[src/rtl/piso_framer.sv]
// Parallel-in, serial-out framer: start bit, WIDTH data bits, optional even parity, stop bit.
// Define PISO_PARITY_EN to add the PARITY state and even-parity bit after the data bits.
module piso_framer #(
    parameter int WIDTH     = 8,
    parameter bit MSB_FIRST = 1'b1
) (
    input  logic             clk,
    input  logic             rst_n,
    input  logic [WIDTH-1:0] in_data,
    input  logic             in_valid,
    output logic             in_ready,
    output logic             so,
    output logic             busy,
    output logic             frame_done
);

    localparam int             CW       = (WIDTH > 1) ? $clog2(WIDTH) : 1;
    localparam logic [CW-1:0]  CNT_LAST = CW'(WIDTH - 1);

    typedef enum logic [2:0] {
        IDLE,
        START,
        DATA,
`ifdef PISO_PARITY_EN
        PARITY,
`endif
        STOP
    } state_t;

    state_t           state_q, state_d;
    logic [WIDTH-1:0] sreg_q, sreg_d;
    logic [CW-1:0]    cnt_q, cnt_d;
    logic             so_d;
    logic             accept;
    logic             out_bit;
`ifdef PISO_PARITY_EN
    logic             parity_q, parity_d;
`endif

    assign in_ready = (state_q == IDLE) || (state_q == STOP);
    assign accept   = in_valid && in_ready;
    assign out_bit  = MSB_FIRST ? sreg_q[WIDTH-1] : sreg_q[0];

    // NOTE: every variable gets a default before the case so no path can infer a latch.
    always_comb begin
        state_d = state_q;
        sreg_d  = sreg_q;
        cnt_d   = cnt_q;
        so_d    = 1'b1;
`ifdef PISO_PARITY_EN
        parity_d = parity_q;
`endif
        case (state_q)
            IDLE: begin
                if (accept) state_d = START;
            end
            START: begin
                so_d    = 1'b0;
                state_d = DATA;
            end
            DATA: begin
                so_d   = out_bit;
                sreg_d = MSB_FIRST ? (sreg_q << 1) : (sreg_q >> 1);
                if (cnt_q == '0) begin
`ifdef PISO_PARITY_EN
                    state_d = PARITY;
`else
                    state_d = STOP;
`endif
                end else begin
                    cnt_d = cnt_q - CW'(1);
                end
            end
`ifdef PISO_PARITY_EN
            PARITY: begin
                so_d    = parity_q;
                state_d = STOP;
            end
`endif
            STOP: begin
                // Accepting here chains the next frame with no idle gap.
                state_d = accept ? START : IDLE;
            end
            default: state_d = IDLE;
        endcase

        // accept only fires in IDLE/STOP, so this never collides with the DATA shift.
        if (accept) begin
            sreg_d = in_data;
            cnt_d  = CNT_LAST;
`ifdef PISO_PARITY_EN
            parity_d = ^in_data;
`endif
        end
    end

    // NOTE: sequential state uses non-blocking assignments so all registers update together.
    always_ff @(posedge clk) begin
        if (!rst_n) begin
            state_q    <= IDLE;
            sreg_q     <= '0;
            cnt_q      <= '0;
            so         <= 1'b1;
            busy       <= 1'b0;
            frame_done <= 1'b0;
`ifdef PISO_PARITY_EN
            parity_q   <= 1'b0;
`endif
        end else begin
            state_q    <= state_d;
            sreg_q     <= sreg_d;
            cnt_q      <= cnt_d;
            so         <= so_d;
            busy       <= (state_q != IDLE);
            frame_done <= (state_q == STOP);
`ifdef PISO_PARITY_EN
            parity_q   <= parity_d;
`endif
        end
    end

endmodule

[config.mk]
export PLATFORM = ihp-sg13g2
export DESIGN_NAME = piso_framer
export DESIGN_NICKNAME = d
export VERILOG_FILES = /design/src/rtl/piso_framer.sv
export SDC_FILE = /design/constraint.sdc
export NUM_CORES = 1
export LEC_CHECK = 0
export BUFFER_PORTS_ARGS = -buffer_cell sg13g2_buf_4
export CAP_MARGIN = 20
export CORE_AREA = 22 22 85 88
export DETAILED_ROUTE_END_ITERATION = 12
export DIE_AREA = 0 0 107 110
export PLACE_DENSITY = 0.66
export SYNTH_ARGS = -nofsm -noshare
export SYNTH_HDL_FRONTEND = slang
export SYNTH_SLANG_ARGS = --single-unit
[constraint.sdc]
create_clock -name clk -period 1 [get_ports clk]
set_clock_uncertainty 0.15 [all_clocks]
set_input_delay 0.3 -clock clk [delete_from_list [all_inputs] [get_ports clk]]
set_output_delay 0.3 -clock clk [all_outputs]
set_load 0.05 [all_outputs]
==> results by group, run 1 <==
Cells and area
  – Antenna cell count: 0
  – Total Nets Final: 170
  – Layout area overhead: 38.2%
  – Final Util: 56.7%
  – Layout cell share with drive strength beyond 1: 26.1%

Route
  – DRT iter0 DRCs: 44
  – Routed vias/inst: 5.50
  – Drt pass-1 iters: 4
  – # DRC: 0
  – Drt wl/cell: 19.7 microns
  – DRT Wirelength: 3.10 mm
  – Routed vias: 863
  – Final antenna-violating net count: 0

Timing
  – Final hold violations: 0
  – RSZ-0062 raised after global routing: true
  – Max-slew headroom at the worst pin: 94.6%
  – Final setup viols: 12
  – Crit path time final: 1.09 ns
  – Period utilization: 109%
  – Final setup TNS: -0.215 ns
  – Worst-margin pin slew: 0.136 ns
  – PnR worst setup slack: -0.0853 ns
  – Max-fanout violation count: 0
  – Maximum clock frequency: 0.921 GHz
  – Final max-slew violation count: 0

Yosys
  – Post-synthesis compound-gate area fraction: 17.1%
  – Area share of xor/xnor cells in the synthesized design: 0.875%
  – Top-area cell type share of the netlist area: 47.3%
  – Mux contribution to synthesized area: 1.09%
  – Synth area leaders: dfrbpq_1 47%, o21ai_1 9.8%, nand2b_1 8.8%
  – Register area share after synthesis: 47.3%
  – Dominant synthesized flop cell: dfrbpq_1
  – Largest family of logic cells by synthesized area: simple AND/OR/NAND/NOR gates
  – Warnings, synthesis: 1
  – Synth Area per Inst: 15.6 sq um
  – Netlist cell types: 24
  – Simple-gate share of the synthesized area: 24.7%
  – Mapped Area: 1660 sq um
  – Count leader, synth: o21ai_1
  – Syn Inst Count: 106
  – Yosys reg bits: 16
  – Most instantiated cells after synthesis: 18 x o21ai_1, 16 x dfrbpq_1, 16 x nand2b_1
  – Cell taking the most area after synthesis: dfrbpq_1

Pwr
  – Switching part of the total: 23.2%
  – Worst VDD drop: 8740 uV
  – Final Total Pwr: 1.76 mW
  – Combinational power share: 28.3%
  – Switch Pwr: 0.409 mW
  – Leak Pwr: 123 nW
  – Sequential share of power: 58.2%
  – Cell Pwr Density: 769 nW/um^2
  – Internal power: 1.35 mW
  – Clock power frac: 13.5%

Setup path
  – R2r endpoint: sreg_q[7]
  – Reg2Reg Setup Slack: -0.03 ns
  – Launching point of the worst reg2reg path: state_q[0]
  – Worst EP required: 0.55 ns
  – Worst Setup SP: state_q[0]
  – CP max FO: 2
  – CP Class: flip-flop to primary output
  – Reg2Reg Depth: 6
  – Worst setup path endpoint: in_ready
  – Startpoint types: flip-flop
  – Crit path capture type: primary output
  – Crit path DAT: 0.64 ns

Clock network
  – Clock Latency Late Sink: 0.18 ns
  – Root Buffer: buf_2
  – Num CTS Buffers: 5
  – H-tree levels: 2
  – Clock Pin Slew Worst Setup and Hold Paths: 0.06 ns
  – Sink Count: 16
  – Clock buffer depth: 2
  – Cts hold-fix bufs: 0
  – TritonCTS clock tree: built

Die
  – Die span in y: 110 microns
  – Io pins: 15
  – Initial Util: 41.0%
  – Die extent in x: 107 microns
  – N_taps: 0
  – Area of the core: 4040 sq um
  – Die footprint: 11800 sq um
  – Row cnt: 17

Global route
  – Initial antenna violation count: 0
  – GRT Residual Overflow: 0
  – First-pass GRT wire length: 5.15 mm
  – Vias in the first global route: 899
  – Total track usage: 3.94%
  – Largest net degree at the start of global routing: 9

Outcome
  – Outcome: complete, but fails checks
  – Failing checks: setup timing

Run
  – Max-cap viol count: 0

Placement
  – Dpl hpwl: 2.38 mm
  – Placement Setup Slack: -0.0921 ns
  – Input/output buffers: 14
  – Final Wtd Congestion: 0.482

Worst hold path
  – Tightest Hold Check Type: input port to flip-flop
[state kept, by name, indices dropped and copies added (netlist names)]
name        flops
cnt_q           3
sreg_q          8
state_q         2
busy            1
frame_done      1
so              1
[how the worst min path moves through the flow]
| stage | startpoint | cells past startpoint | end |
|---|---|---|---|
| 6_report | in_data[0] | 3 | sreg_q[0] |
| 5_1_grt | in_data[0] | 3 | sreg_q[0] |
| 4_1_cts | in_data[0] | 3 | sreg_q[0] |
| 3_5_place_dp | sreg_q[0] | 2 | sreg_q[0] |
| 3_3_place_gp | sreg_q[6] | 2 | sreg_q[6] |
| 2_1_floorplan | sreg_q[0] | 2 | sreg_q[0] |
[cells by family after synthesis]
logic type,after synthesis
and+or+nand+nor,41
AOI/OAI and AO/OA,27
buffers and inverters,19
DFF,16
xor gates and xnor gates,1
muxes,1
other,1
[worst max-delay path: stages, from the launching register on]
cell and delay (ns):
dfrbpq_2 0.20, xnor2_1 0.13, buf_8 0.13
[cell type report]
cell class / count / area [sq um]
clock buffer: 5 / 45.4
fill: 229 / 1750
inverter: 10 / 56.2
multi-input combinational: 70 / 735
sequential: 16 / 787
tie: 16 / 116
timing repair buffer: 40 / 552
[power groups by stage]
stage	registers [mW]	logic, mW	clock network [mW]
final	1.03	0.498	0.239
after global routing	1.03	0.542	0.267
after CTS	1.03	0.460	0.245
after detailed placement	1.04	0.395	0
after global placement	1.03	0.386	0
after floorplan	1.04	0.241	0
[placed cells by master, fill, tap and decap left out]
| master | synthesis | layout |
|---|---|---|
| nand3_1 | 5 | 5 |
| o21ai_1 | 18 | 18 |
| nand2b_1 | 16 | 15 |
| or4_1 | 2 | 2 |
| a21oi_1 | 2 | 2 |
| nand3b_1 | 6 | 6 |
| buf_2 | 3 | 12 |
| nor2_1 | 2 | 2 |
| buf_8 | 1 | 9 |
| nor2b_1 | 2 | 1 |
| inv_1 | 10 | 9 |
| and3_1 | 1 | 1 |
| or2_1 | 1 | 1 |
| nand4_1 | 1 | 1 |
| xnor2_1 | 1 | 1 |
| or3_1 | 1 | 1 |
| and2_1 | 2 | 2 |
| nand2b_2 | 0 | 1 |
| dfrbpq_2 | 0 | 2 |
| buf_4 | 0 | 14 |
| buf_1 | 5 | 10 |
| nand2_2 | 1 | 1 |
| dfrbpq_1 | 16 | 14 |
| nand2_1 | 1 | 1 |
| inv_2 | 0 | 1 |
| mux2_1 | 1 | 1 |
| a221oi_1 | 7 | 7 |
| nor2b_2 | 0 | 1 |
| tiehi | 1 | 16 |
[per-layer routing]
metal	wire, microns	track usage [%]	share of wire [%]
Metal4	61	0	2.0
Metal2	1760	10.3	57
Metal5	0	0	0
Metal3	1280	5.92	41
[metrics by stage]
step	hold slack, ns	area, sq um	cells
2_1_floorplan	0.128	1800	121
4_1_cts	0.139	2250	155
3_3_place_gp	0.143	2100	147
5_1_grt	0.153	2290	157
3_5_place_dp	0.150	2100	147
6_report	0.145	2290	157
[repair_timing]
action	in CTS	in global routing
pin swaps	8	5
resized for setup	13	6
setup buffers	3	3
endpoints found under the setup margin	3	14
Power figures use the tool's default switching activity.
==> run 2: changes to the inputs <==
==> constraint.sdc (replaced) <==
create_clock -name clk -period 0.9 [get_ports clk]
set_clock_uncertainty 0.15 [all_clocks]
set_input_delay 0.27 -clock clk [delete_from_list [all_inputs] [get_ports clk]]
set_output_delay 0.27 -clock clk [all_outputs]
set_load 0.05 [all_outputs]
==> results by group, run 2 (synthesis gave the netlist of run 1 again) <==
Outcome
  – Outcome: complete, but fails checks
  – Failing checks: setup timing

Route
  – Routed vias: 864 (+0.12%)
  – Drt pass-1 iters: 4 (unchanged)
  – Routed vias/inst: 5.30 (-3.6%)
  – Drt wl/cell: 19.3 microns (-2.4%)
  – DRT Wirelength: 3.14 mm (+1.4%)
  – Final antenna-violating net count: 0 (unchanged)
  – DRT iter0 DRCs: 46 (+4.5%)
  – # DRC: 0 (unchanged)

Cells and area
  – Total Nets Final: 176 (+3.5%)
  – Biggest registers after layout: sreg_q x8, cnt_q x3, state_q x2
  – # fillers: 216 (-5.7%)
  – Antenna cell count: 0 (unchanged)
  – Max reg flops: 8 (unchanged)
  – Layout area overhead: 41.2%
  – Layout cell share with drive strength beyond 1: 23.9% (-2.2 points)
  – Multi-input gate area: 735 sq um (unchanged)
  – Register area: 787 sq um (unchanged)
  – Commonest non-fill, non-tap cells in the layout: 18 x o21ai_1, 17 x buf_1, 16 x tiehi
  – Commonest non-fill, non-tap cell in the layout: o21ai_1
  – Final Util: 58.0% (+1.3 points)
  – Reg with most FFs: sreg_q

Setup path
  – Startpoint types: flip-flop
  – CP Class: flip-flop to primary output
  – Reg2Reg Depth: 6 (unchanged)
  – Crit path DAT: 0.74 ns (+0.10 ns)
  – Slowest stage delay, CP: 0.22 ns (+0.02 ns)
  – CP max-delay cell: dfrbpq_2
  – Worst EP required: 0.48 ns (-0.07 ns)
  – CP max FO: 3 (+1)
  – Crit path capture type: primary output
  – CP cell instances: xnor2_1 -> buf_8

Clock network
  – Clock buffer depth: 2 (unchanged)
  – Clock Latency Late Sink: 0.19 ns (about the same)
  – Num CTS Buffers: 5 (unchanged)
  – Root Buffer: buf_2
  – Sink Count: 16 (unchanged)
  – TritonCTS clock tree: built
  – H-tree levels: 2 (unchanged)
  – Clock Pin Slew Worst Setup and Hold Paths: 0.05 ns (about the same)
  – Cts hold-fix bufs: 0 (unchanged)

Die
  – Die span in y: 110 microns (unchanged)
  – N_taps: 0 (unchanged)
  – Io pins: 15 (unchanged)
  – Die footprint: 11800 sq um (unchanged)
  – Die extent in x: 107 microns (unchanged)
  – Initial Util: 41.0% (unchanged)
  – Row cnt: 17 (unchanged)
  – Area of the core: 4040 sq um (unchanged)

Run
  – Max-cap viol count: 0 (unchanged)

Timing
  – Final setup viols: 15 (+3)
  – Max-slew headroom at the worst pin: 92.0% (-2.6 points)
  – PnR worst setup slack: -0.262 ns (-0.177 ns)
  – Final hold violations: 0 (unchanged)
  – RSZ-0062 raised after global routing: true
  – Max-fanout violation count: 0 (unchanged)
  – Period utilization: 129%
  – Maximum clock frequency: 0.861 GHz
  – Crit path time final: 1.16 ns
  – Worst-margin pin slew: 0.201 ns (+0.0648 ns)
  – Final setup TNS: -2.77 ns (-2.55 ns)
  – Final hold slack: 0.106 ns (-0.0390 ns)
  – Final max-slew violation count: 0 (unchanged)

Global route
  – Initial antenna violation count: 0 (unchanged)
  – First-pass GRT wire length: 5.10 mm (-0.85%)
  – Total track usage: 4.06% (+0.12 points)
  – Largest net degree at the start of global routing: 9 (unchanged)
  – GRT Residual Overflow: 0 (unchanged)
  – Vias in the first global route: 849 (-5.6%)

Pwr
  – Switch Pwr: 0.468 mW (+14%)
  – Switching part of the total: 23.5% (+0.33 points)
  – Combinational power share: 28.8% (+0.5 points)
  – Final Total Pwr: 1.99 mW (+13%)
  – Leak Pwr: 123 nW (about the same)
  – Internal power: 1.52 mW (+12%)
  – Clock power frac: 13.4% (about the same)
  – Cell Pwr Density: 848 nW/um^2 (+10%)
  – Worst VDD drop: 4900 uV (-44%)
  – Sequential share of power: 57.8% (-0.4 points)

Placement
  – Dpl hpwl: 2.27 mm (-4.9%)
  – Final Wtd Congestion: 0.482 (+0.15%)
  – Input/output buffers: 14 (unchanged)

Worst hold path
  – Tightest Hold Check Type: input port to flip-flop
  – WHS Path Cells: 3 (unchanged)
run 2: cell types whose count changed in the layout (fill, tap and decap cells not counted), sizes merged:
cell,previous run,this run
buf,45,51
run 2: final timing paths:
path          endpoint        from  slack (ns)
max           in_ready  state_q[0]       -0.26
max reg2reg   cnt_q[2]  state_q[0]       -0.25
min          sreg_q[0]  in_data[0]        0.11
min reg2reg  sreg_q[1]   sreg_q[1]        0.16
run 2: metal layers:
layer | vias to the layer above | routed length [microns] | global-route usage, % | share of wire, %
Metal1 | 475 | - | - | -
Metal2 | 368 | 1820 | 11.1 | 58
Metal3 | 21 | 1240 | 5.73 | 40
Metal4 | 0 | 73 | 0 | 2.3
Metal5 | - | 0 | 0 | 0
run 2: metrics by stage:
step                area (sq um)  cells  setup slack [ns]
finish                      2340    163            -0.262
global route                2340    163            -0.301
detailed placement          2070    148            -0.221
CTS                         2270    162            -0.195
floorplan                   1800    121            -0.391
global placement            2070    148            -0.213
run 2: area by class of cell:
class	count	area share, %
flip-flops and latches	16	33.6
multi-input cells	70	31.4
repair buffers	46	25.8
tie cells	16	4.96
inverters	10	2.32
clock buffers	5	1.94
run 2: timing repair:
item / in CTS / in global routing
setup buffers: 10 / 2
pin swaps: 5 / 7
gates resized for setup: 12 / 10
endpoints found under the setup margin: 17 / 18
run 2: worst max-delay path, delay by kind of cell (launching register included):
kind	cells	cell delay, ns
xor+xnor	1	0.19
buf+inv	1	0.15
flops	1	0.22
run 2: power groups by stage:
| stage | sequential (mW) | combinational (mW) | clock, mW |
|---|---|---|---|
| 6_report | 1.15 | 0.572 | 0.267 |
| 3_3_place_gp | 1.15 | 0.412 | 0 |
| 4_1_cts | 1.14 | 0.522 | 0.276 |
| 2_1_floorplan | 1.16 | 0.268 | 0 |
| 3_5_place_dp | 1.15 | 0.418 | 0 |
| 5_1_grt | 1.15 | 0.622 | 0.311 |
==> run 3: changes to the inputs <==
--- a/config.mk
+++ b/config.mk
@@ -11,6 +11,7 @@
 export DETAILED_ROUTE_END_ITERATION = 12
 export DIE_AREA = 0 0 107 110
 export PLACE_DENSITY = 0.66
+export REMOVE_ABC_BUFFERS = 1
 export SYNTH_ARGS = -nofsm -noshare
 export SYNTH_HDL_FRONTEND = slang
 export SYNTH_SLANG_ARGS = --single-unit
==> results by group, run 3 (synthesis gave the netlist of run 1 again) <==
Clock network
  – Cts hold-fix bufs: 0 (unchanged)
  – Num CTS Buffers: 5 (unchanged)
  – Clock buffer depth: 2 (unchanged)
  – Root Buffer: buf_2
  – Clock Pin Slew Worst Setup and Hold Paths: 0.05 ns (about the same)
  – Clock Latency Late Sink: 0.18 ns (about the same)
  – TritonCTS clock tree: built
  – Sink Count: 16 (unchanged)
  – H-tree levels: 2 (unchanged)

Pwr
  – Leak Pwr: 123 nW (-0.50%)
  – Worst VDD drop: 6280 uV (+28%)
  – Cell Pwr Density: 851 nW/um^2 (+0.27%)
  – Final Total Pwr: 1.90 mW (-4.4%)

Die
  – Initial Util: 41.0% (unchanged)
  – Io pins: 15 (unchanged)
  – Area of the core: 4040 sq um (unchanged)
  – Die span in y: 110 microns (unchanged)
  – N_taps: 0 (unchanged)
  – Die footprint: 11800 sq um (unchanged)
  – Die extent in x: 107 microns (unchanged)
  – Row cnt: 17 (unchanged)

Placement
  – Dpl hpwl: 2.36 mm (+3.9%)
  – Final Wtd Congestion: 0.478 (-0.89%)
  – Post-DP Area: 2100 sq um (+1.5%)
  – Placement Setup Slack: -0.164 ns (+0.0563 ns)
  – Input/output buffers: 14 (unchanged)

Route
  – # DRC: 0 (unchanged)
  – Routed vias: 816 (-5.6%)
  – Drt wl/cell: 18.9 microns (-1.8%)
  – DRT Wirelength: 2.99 mm (-4.8%)
  – Routed vias/inst: 5.16 (-2.6%)
  – Drt pass-1 iters: 4 (unchanged)
  – DRT iter0 DRCs: 39 (-15%)
  – Final antenna-violating net count: 0 (unchanged)

Global route
  – Largest net degree at the start of global routing: 9 (unchanged)
  – First-pass GRT wire length: 4.96 mm (-2.8%)
  – Total track usage: 3.95% (-0.11 points)
  – Initial antenna violation count: 0 (unchanged)
  – Vias in the first global route: 820 (-3.4%)
  – GRT Residual Overflow: 0 (unchanged)

Timing
  – RSZ-0062 raised after global routing: true
  – Maximum clock frequency: 0.929 GHz (+7.9%)
  – PnR worst setup slack: -0.177 ns (+0.0853 ns)
  – Final max-slew violation count: 0 (unchanged)
  – Final setup TNS: -1.79 ns (+0.983 ns)
  – Max-slew headroom at the worst pin: 94.1% (+2.1 points)
  – Final hold violations: 0 (unchanged)
  – Worst-margin pin slew: 0.149 ns (-0.0524 ns)
  – Period utilization: 120% (-9.5 points)
  – Max-fanout violation count: 0 (unchanged)
  – Final setup viols: 14 (-1)
  – Crit path time final: 1.08 ns (-0.0853 ns)

Outcome
  – Failing checks: setup timing
  – Outcome: complete, but fails checks

Setup path
  – CP Class: flip-flop to primary output
  – Slowest stage delay, CP: 0.20 ns (-0.02 ns)
  – CP cell instances: xnor2_1 -> buf_8
  – CP max FO: 2 (-1)
  – Crit path DAT: 0.66 ns (-0.08 ns)
  – Reg2Reg Setup Slack: -0.16 ns (+0.09 ns)
  – Crit path capture type: primary output
  – R2r endpoint: cnt_q[1]
  – Reg2Reg Depth: 5 (-1)
  – CP max-delay cell: dfrbpq_2
  – Launching point of the worst reg2reg path: state_q[0]
  – Worst EP required: 0.48 ns (about the same)
  – WP buf/inv: 1 (unchanged)
  – CP top delay family: flip-flops
  – Startpoint types: flip-flop

Cells and area
  – Layout cell share with drive strength beyond 1: 24.1% (+0.12 points)
  – Register area: 793 sq um (+0.69%)
  – Multi-input gate area: 726 sq um (-1.2%)
  – Max reg flops: 8 (unchanged)
  – Commonest non-fill, non-tap cell in the layout: o21ai_1
  – Layout area overhead: 34.7%
  – Antenna cell count: 0 (unchanged)
  – Reg with most FFs: sreg_q
  – Post-route cell area: 2230 sq um (-4.6%)
  – # fillers: 246 (+14%)
  – Total Nets Final: 171 (-2.8%)
  – Commonest non-fill, non-tap cells in the layout: 18 x o21ai_1, 16 x nand2b_1, 16 x tiehi
  – Biggest registers after layout: sreg_q x8, cnt_q x3, state_q x2

Worst hold path
  – Min-delay src: in_data[0]
  – WHS Path Cells: 3 (unchanged)
  – Hold Path End: sreg_q[0]
  – Tightest Hold Check Type: input port to flip-flop

Run
  – Max-cap viol count: 0 (unchanged)
==> run 3: final cells by class <==
class / instances / share of cell area [%]
clock buffers: 5 / 2.03
inverters: 10 / 2.52
multi-input cells: 70 / 32.5
repair buffers: 41 / 22.3
tie cells: 16 / 5.20
flip-flops and latches: 16 / 35.5
==> run 3: through the flow <==
step	std cells	utilization, %	hold slack, ns
6_report	158	55.3	0.109
5_1_grt	158	55.3	0.102
4_1_cts	158	55.1	0.102
3_5_place_dp	148	51.9	0.149
3_3_place_gp	148	51.9	0.141
2_1_floorplan	112	-	0.127
==> run 3: worst max-delay path by stage <==
stage,startpoint,to,slack (ns),depth (start not counted)
after floorplan,state_q[0],sreg_q[4],-0.67,3
after global placement,in_valid,sreg_q[7],-0.14,5
after detailed placement,in_valid,sreg_q[6],-0.16,5
after CTS,state_q[0],cnt_q[1],-0.19,5
after global routing,state_q[0],in_ready,-0.23,2
final,state_q[0],in_ready,-0.18,2
==> run 3: power by group <==
group,internal [mW],switching (mW)
Clock,0.110,0.152
Combinational,0.250,0.243
Sequential,1.10,0.0430
==> run 3: worst min-delay path: cells and delay by family <==
| kind | cells | cell delay [ns] |
|---|---|---|
| AND/OR/NAND/NOR | 1 | 0.04 |
| AO/OA/AOI/OAI | 1 | 0.05 |
| buffers and inverters | 1 | 0.06 |
==> run 3: what timing repair did <==
action | CTS | global route
setup buffers | 5 | 0
setup endpoints to repair | 17 | 18
gates resized for setup | 7 | 5
pin swaps | 1 | 1
==> run 3: metal layers <==
| metal | vias to the layer above | wire length (microns) | global-route usage [%] | part of all wire, % |
|---|---|---|---|---|
| Metal1 | 464 | - | - | - |
| Metal2 | 334 | 1700 | 10.6 | 57 |
| Metal5 | - | 0 | 0 | 0 |
| Metal4 | 0 | 106 | 0 | 3.5 |
| Metal3 | 18 | 1180 | 5.73 | 40 |
